$ cat config.mk
export PLATFORM = ihp-sg13g2
export DESIGN_NAME = sll_iter
export DESIGN_NICKNAME = d
export VERILOG_FILES = /design/src/rtl/sll_iter_pkg.sv /design/src/rtl/sll_stage.sv /design/src/rtl/sll_iter.sv
export SDC_FILE = /design/constraint.sdc
export NUM_CORES = 1
export LEC_CHECK = 0
export ABC_AREA = 1
export BUFFER_PORTS_ARGS = -buffer_cell sg13g2_buf_2
export CAP_MARGIN = 20
export CORE_MARGIN = 25
export CORE_UTILIZATION = 45
export DETAILED_ROUTE_END_ITERATION = 10
export PLACE_DENSITY = 0.66
export SYNTH_ARGS = -nofsm -noshare
export SYNTH_HDL_FRONTEND = slang
export SYNTH_SLANG_ARGS = --single-unit
$ cat constraint.sdc
create_clock -name clk -period 1.9 [get_ports clk]
set_clock_uncertainty 0.1 [all_clocks]
set_input_delay 0.38 -clock clk [delete_from_list [all_inputs] [get_ports clk]]
set_output_delay 0.38 -clock clk [all_outputs]
set_load 0.02 [all_outputs]
$ cat src/rtl/sll_iter_pkg.sv
// Shared definitions for the iterative logical left shifter.
//   state_t       : FSM encoding (IDLE, SHIFT, DONE)
//   DEFAULT_WIDTH : default operand/result width
//   shamt_width() : number of shift-amount bits (and stages) for a width
package sll_iter_pkg;

  typedef enum logic [1:0] {
    IDLE  = 2'd0,
    SHIFT = 2'd1,
    DONE  = 2'd2
  } state_t;

  localparam int DEFAULT_WIDTH = 32;

  function automatic int shamt_width(input int width);
    return $clog2(width);
  endfunction

endpackage

$ cat src/rtl/sll_stage.sv
// One reusable shift stage: a WIDTH-wide row of 2:1 muxes.
//   data   : value entering this stage
//   stage  : stage index k; the shifted path moves data left by 2^k
//   en     : 1 selects the shifted path, 0 passes data through
//   result : selected value; low 2^k bits of the shifted path are zero
module sll_stage
  import sll_iter_pkg::*;
#(
  parameter int WIDTH   = DEFAULT_WIDTH,
  parameter int SHAMT_W = shamt_width(WIDTH)
) (
  input  logic [WIDTH-1:0]   data,
  input  logic [SHAMT_W-1:0] stage,
  input  logic               en,
  output logic [WIDTH-1:0]   result
);

  logic [WIDTH-1:0] dist_s;
  logic [WIDTH-1:0] shifted_s;

  // Shift distance 2^stage and the zero-filled shifted candidate.
  always_comb begin
    dist_s    = {{(WIDTH-1){1'b0}}, 1'b1} << stage;
    shifted_s = data << dist_s;
  end

  // Per-bit 2:1 mux between the shifted and pass-through paths.
  always_comb begin
    result = data;
    if (en) begin
      result = shifted_s;
    end else begin
      result = data;
    end
  end

endmodule

$ cat src/rtl/sll_iter.sv
// Multi-cycle logical left shifter: z = x << y[SHAMT_W-1:0], zero fill.
// One power-of-two stage is applied per clock through a single shared
// sll_stage, so latency is fixed at SHAMT_W shift cycles for any amount.
//   clk, rst_n          : clock, asynchronous active-low reset
//   in_valid / in_ready : operand handshake (accepted only in IDLE)
//   x, y                : value and shift amount (upper bits of y ignored)
//   out_valid/out_ready : result handshake; z held while stalled
//   z                   : registered result
//   busy                : high while shifting or holding a result
module sll_iter
  import sll_iter_pkg::*;
#(
  parameter int WIDTH   = DEFAULT_WIDTH,
  parameter int SHAMT_W = shamt_width(WIDTH)
) (
  input  logic             clk,
  input  logic             rst_n,
  input  logic             in_valid,
  output logic             in_ready,
  input  logic [WIDTH-1:0] x,
  input  logic [WIDTH-1:0] y,
  output logic             out_valid,
  input  logic             out_ready,
  output logic [WIDTH-1:0] z,
  output logic             busy
);

  localparam logic [SHAMT_W-1:0] LAST_STAGE = SHAMT_W'(SHAMT_W - 1);
  localparam logic [SHAMT_W-1:0] STAGE_ONE  = SHAMT_W'(1);

  state_t             state_r;
  logic [WIDTH-1:0]   data_r;
  logic [SHAMT_W-1:0] amt_r;
  logic [SHAMT_W-1:0] stage_r;
  logic [SHAMT_W-1:0] stage_mask_s;
  logic               stage_en_s;
  logic [WIDTH-1:0]   stage_out_s;
  logic               unused_y_s;

  // The upper shift-amount bits are architecturally ignored.
  assign unused_y_s = ^y[WIDTH-1:SHAMT_W];

  // Select the amount bit belonging to the current stage.
  always_comb begin
    stage_mask_s = STAGE_ONE << stage_r;
    stage_en_s   = |(amt_r & stage_mask_s);
  end

  sll_stage #(
    .WIDTH   (WIDTH),
    .SHAMT_W (SHAMT_W)
  ) u_stage (
    .data   (data_r),
    .stage  (stage_r),
    .en     (stage_en_s),
    .result (stage_out_s)
  );

  // Handshake FSM with the data, amount and stage registers.
  always_ff @(posedge clk or negedge rst_n) begin
    if (!rst_n) begin
      state_r   <= IDLE;
      data_r    <= {WIDTH{1'b0}};
      amt_r     <= {SHAMT_W{1'b0}};
      stage_r   <= {SHAMT_W{1'b0}};
      z         <= {WIDTH{1'b0}};
      in_ready  <= 1'b1;
      out_valid <= 1'b0;
      busy      <= 1'b0;
    end else begin
      case (state_r)
        IDLE: begin
          if (in_valid && in_ready) begin
            data_r   <= x;
            amt_r    <= y[SHAMT_W-1:0];
            stage_r  <= {SHAMT_W{1'b0}};
            state_r  <= SHIFT;
            in_ready <= 1'b0;
            busy     <= 1'b1;
          end else begin
            state_r <= IDLE;
          end
        end
        SHIFT: begin
          data_r <= stage_out_s;
          if (stage_r == LAST_STAGE) begin
            // Final stage: the result goes straight into z so it is
            // visible together with out_valid.
            z         <= stage_out_s;
            out_valid <= 1'b1;
            state_r   <= DONE;
          end else begin
            stage_r <= stage_r + STAGE_ONE;
          end
        end
        DONE: begin
          if (out_ready) begin
            out_valid <= 1'b0;
            in_ready  <= 1'b1;
            busy      <= 1'b0;
            state_r   <= IDLE;
          end else begin
            state_r <= DONE;
          end
        end
        default: begin
          state_r   <= IDLE;
          in_ready  <= 1'b1;
          out_valid <= 1'b0;
          busy      <= 1'b0;
        end
      endcase
    end
  end

endmodule

## Word-level counts from Yosys, hierarchy flattened

Cells that the tools add are included.
Widths: inputs -> output; s select.

| operators by class | value |
|---|---|
| add/subtract/negate cells | 1 |
| equality and inequality tests | 7 |
| shift operators | 3 |
| mux-type cells | 18 |
| bitwise operators | 3 |
| reductions and logical operators | 10 |

Operators by type and width:

| operator | count |
|---|---|
| $mux 32 | 2 |
| $pmux 32 s2 | 1 |
| $shl 1x5->32 const A | 1 |
| $shl 32x32->32 | 1 |
| $mux 5 | 2 |
| $pmux 5 s2 | 1 |
| $pmux 1 s3 | 3 |
| $reduce_and 3->1 | 3 |
| $ne 2x2->1 const B | 4 |
| $mux 1 | 6 |
| $pmux 2 s3 | 1 |
| $reduce_and 2->1 | 3 |
| $add 5x1->5 const B | 1 |
| $and 5x5->5 | 1 |
| $eq 5x3->1 const B | 1 |
| $reduce_or 5->1 | 1 |
| $shl 1x5->5 const A | 1 |
| $mux 2 | 2 |
| $eq 2x1->1 const B | 1 |
| $eq 2x2->1 const B | 1 |
| $logic_not 2->1 | 1 |
| $not 1->1 | 2 |
| $reduce_bool 2->1 | 1 |
| $logic_and 1x1->1 | 1 |

| storage, ports and cells | value |
|---|---|
| register bits after elaboration | 79 |
| output and inout port bits | 35 |

## Longest topological paths before layout

| logic depth | value |
|---|---|
| depth after elaboration | 5 |
| mapped depth | 17 |

## Modules after synthesis

From an unflattened synthesis, not the netlist that was laid out.

| unflattened totals | value |
|---|---|
| cells, all modules | 877 |
| area total of the unflattened synthesis | 10387.3 sq um |

By module, submodules not included:

| module | times used | cells each | area each (sq um) |
|---|---|---|---|
| sll_iter | 1 | 403 | 6475.6 |
| sll_stage | 1 | 474 | 3911.7 |

## Worst setup path after synthesis

OpenSTA, ideal clock, no wires.

| timing path | value |
|---|---|
| path type | register to register |
| start | register stage_r[1] |
| end | register data_r[27] |
| data arrival time | 1.295 ns |
| setup slack | 0.385 ns |
| stages on the path, launching flop included | 15 |
| clock period less this slack | 1.515 ns |
| path through | dfrbpq_1 -> buf_2 -> nor2_1 -> nand3_1 -> buf_1 -> buf_4 -> buf_2 -> nand2_1 -> nand3_1 -> nand3_1 -> nand3_1 -> a21oi_1 -> nand3_1 -> nand2b_1 -> nand2_1 |

| on the way | value |
|---|---|
| cells in the longest elaborated chain, start to end | 5 |

Ends and longest elaborated chain:

| what | line | source |
|---|---|---|
| start, declared | sll_iter.sv:34 | `logic [SHAMT_W-1:0] stage_r;` |
| start signal, assigned | sll_iter.sv:65 | `stage_r <= {SHAMT_W{1'b0}};` |
| start signal, assigned | sll_iter.sv:76 | `stage_r <= {SHAMT_W{1'b0}};` |
| start signal, assigned | sll_iter.sv:93 | `stage_r <= stage_r + STAGE_ONE;` |
| parallel branches: the longest is 3 deep, another holds $shl 1x5->32 | -- |  |
| $mux 32 (*) | sll_stage.sv:30 | `if (en) begin` |
| $pmux 32 s2 (*) | sll_iter.sv:71 | `case (state_r)` |
| end signal, assigned | sll_iter.sv:63 | `data_r <= {WIDTH{1'b0}};` |
| end signal, assigned | sll_iter.sv:85 | `data_r <= stage_out_s;` |
| end, declared | sll_iter.sv:32 | `logic [WIDTH-1:0] data_r;` |

Every way passes the cells marked *.
A chain may end at the register's enable or synchronous reset.

## Worst setup path in the final report

| timing path | value |
|---|---|
| start | register stage_r[4] |
| end | register z[21] |

| on the way | value |
|---|---|
| cells in the longest elaborated chain, start to end | 4 |

Ends and longest elaborated chain:

| what | line | source |
|---|---|---|
| parallel branches: the longest is 4 deep, another holds $shl 1x5->32 | -- |  |
| end signal, assigned | sll_iter.sv:66 | `z <= {WIDTH{1'b0}};` |
| end signal, assigned | sll_iter.sv:89 | `z <= stage_out_s;` |
| end, declared | sll_iter.sv:24 | `output logic [WIDTH-1:0] z,` |

Parallel ways; which one is timed is not known.

==> flow_summary_export.csv <==
group,metric,value,unit
sta,tightest_slew,245,ps
detailed_routing,drtIter0Drc,424,
detailed_routing,wl_metal3,12700,microns
sta,finalHoldViolations,0,
critical_path,start_kind,"flip-flop",
placement,gp_congestion,0.507,
critical_path,required,1990,ps
logic_synthesis,synthCells,857,
detailed_routing,dr_wl_metal4,1200,microns
min_path,hold_path.class,"input pin to flip-flop",
detailed_routing,wl,27300,microns
critical_path,crit_fanout,6,
critical_path,crit_path_end_kind,"flip-flop",
critical_path,worstSetupPathType,"flip-flop to flip-flop",
detailed_routing,vias,6449,
global_routing,grt_first_pass_wirelength,42200,microns
floorplan,start_util,0.465,
final_layout,antenna_cells,0,
outcome,outcome,"finished with violations",
sta,tns,0,ps
global_routing,track_usage,0.0920,
logic_synthesis,ys_seq_area_frac,0.375,
placement,dp_cells,1057,
clock_tree,cts_max_level,4,
clock_tree,cts_buffers,17,
detailed_routing,drc,0,
clock_tree,cts.path.max_buffers,2,
floorplan,die_h,202,microns
sta,rsz0062_at_grt,"yes",
sta,fanout_violations,1,
final_layout,instances_no_fill,1078,
clock_tree,clock-root-buffer,"buf_8",
final_layout,fin_nets,1147,
run,maxCapViolCount,0,
floorplan,nWellTaps,0,
sta,fin_crit_sh,0.955,
sta,slew_violations,0,
floorplan,core_area,22200,sq um
critical_path,worst_ep_arrival_time,1900,ps
logic_synthesis,yosysWarnings,1,
logic_synthesis,ys_types,25,
logic_synthesis,syn_avg_cell_area,12.1,sq um
floorplan,rows,39,
clock_tree,worstSkewPairLatency,300,ps
logic_synthesis,syn_nets,925,
detailed_routing,routed_via_density,5.98,
placement,portBuffers,75,
clock_tree,clk_pin_slew,30,ps
clock_tree,cts_num_sinks,79,
sta,setup_violations,0,
detailed_routing,first_pass_iters,4,
clock_tree,cts_hold_buf,0,
floorplan,ios,103,
global_routing,grt_pass1_vias,6514,
global_routing,grt_max_degree,17,
global_routing,overflow,0,
placement,dp_hpwl,22300,microns
detailed_routing,wl_metal2,13400,microns
sta,min_period,1810,ps
outcome,violations,"max-fanout violations",
logic_synthesis,synth_seq_cells,79,
clock_tree,cts_tree,"done",
detailed_routing,final_antenna_net_count,0,
final_layout,layout-drive-gt1-share,0.147,
detailed_routing,dr.max_layer_used,"Metal5",
global_routing,antenna_found_initial,0,
detailed_routing,detail_route.wl_per_cell,25.3,microns
floorplan,dieArea,40600,sq um
floorplan,die_w,202,microns
sta,fmax,551,MHz
sta,max-slew-margin-rel,0.902,
final_layout,finalCoreUtilization,0.584,
final_layout,syn_to_final_growth,25.5,%
logic_synthesis,syn_area,10300,sq um
cell families after synthesis:
| logic type | after synthesis | synth area share |
|---|---|---|
| muxes | 9 | 0.0158 |
| and+or+nand+nor | 540 | 0.428 |
| buffers and inverters | 107 | 0.0708 |
| AOI/OAI and AO/OA | 122 | 0.111 |
| DFF | 79 | 0.375 |
cells in the mapped netlist:
library cell | instances | share of area
nand2_1 | 232 | 0.16
nand3_1 | 147 | 0.13
dfrbpq_1 | 79 | 0.37
nor2_1 | 64 | 0.045
o21ai_1 | 61 | 0.054
inv_1 | 51 | 0.027
a21oi_1 | 46 | 0.040
nand2b_1 | 35 | 0.031
buf_1 | 33 | 0.023
nor2b_1 | 30 | 0.026
buf_2 | 22 | 0.019
nand4_1 | 11 | 0.012
mux2_1 | 9 | 0.016
a22oi_1 | 8 | 0.0084
a21o_1 | 7 | 0.0086
and2_1 | 4 | 0.0035
nor3_1 | 4 | 0.0035
nand2_2 | 3 | 0.0032
nor2_2 | 3 | 0.0032
nand3b_1 | 2 | 0.0025
nor3_2 | 2 | 0.0032
and3_1 | 1 | 0.0012
buf_4 | 1 | 0.0014
nor2b_2 | 1 | 0.0012
or2_1 | 1 | 0.00088
layout by cell type (no fill, tap or decap), types with 7 or more instances in the layout:
cell type,count
nand4_1,11
inv_1,52
nand2b_1,35
buf_16,16
o21ai_1,61
buf_8,11
a21oi_1,45
nand3_1,147
buf_1,129
mux2_1,9
nor2_1,63
dfrbpq_1,79
a21o_1,7
buf_4,12
a22oi_1,8
nand2_1,231
buf_2,108
nor2b_1,30
layout make-up:
type | count | area, sq um
clock inverters | 1 | 5.44
clock buffers | 17 | 749
repair buffers | 259 | 2330
inverters | 51 | 278
fillers | 1297 | 9250
multi-input cells | 671 | 5740
flip-flops and latches | 79 | 3870
critical path, stage by stage (launching register included):
cell,delay (ps)
dfrbpq_1,180
nor2_2,130
nand2_2,80
buf_4,100
nor2_2,60
nand2_2,80
o21ai_1,130
nor2_1,100
nor2_2,120
buf_2,170
buf_8,110
nand2_1,40
nor2_1,80
nor2b_1,60
nand3_1,50
nor2b_1,100
worst paths after layout:
check | cells past startpoint | end | slack, ps | start
max in group asynchronous | 3 | data_r[16] | 960 | rst_n
setup reg to reg | 15 | z[21] | 90 | stage_r[4]
hold reg to reg | 2 | z[16] | 200 | z[16]
hold / removal | 3 | amt_r[2] | 180 | y[2]
setup / recovery | 15 | z[21] | 90 | stage_r[4]
min in group asynchronous | 1 | amt_r[2] | 260 | rst_n
per-stage QoR:
step | cell area (sq um) | hold WS, ps | setup slack, ps
3_5_place_dp | 12200 | 188 | 67.8
4_1_cts | 12900 | 158 | 49.4
5_1_grt | 13000 | 167 | -7.36
3_3_place_gp | 12200 | 185 | 90.4
6_report | 13000 | 178 | 85.2
2_1_floorplan | 10300 | 171 | 385
registers in the layout (all words and copies together) (netlist names):
| name | cells |
|---|---|
| amt_r | 5 |
| busy | 1 |
| data_r | 32 |
| in_ready | 1 |
| out_valid | 1 |
| stage_r | 5 |
| state_r | 2 |
| z | 32 |
layer usage:
metal	up-vias	GRT usage
Metal5	-	0
Metal4	2	0.00111
Metal3	196	0.155
Metal2	2925	0.219
Metal1	3326	-
timing repair:
action / 4_1_cts / 5_1_grt
setup buffers: 0 / 3
setup endpoints to repair: 0 / 22
gates resized for setup: 0 / 5
Power is left out: the tool's default activity adds up to more than one toggle a clock period on the data nets, which glitch-free logic cannot reach.
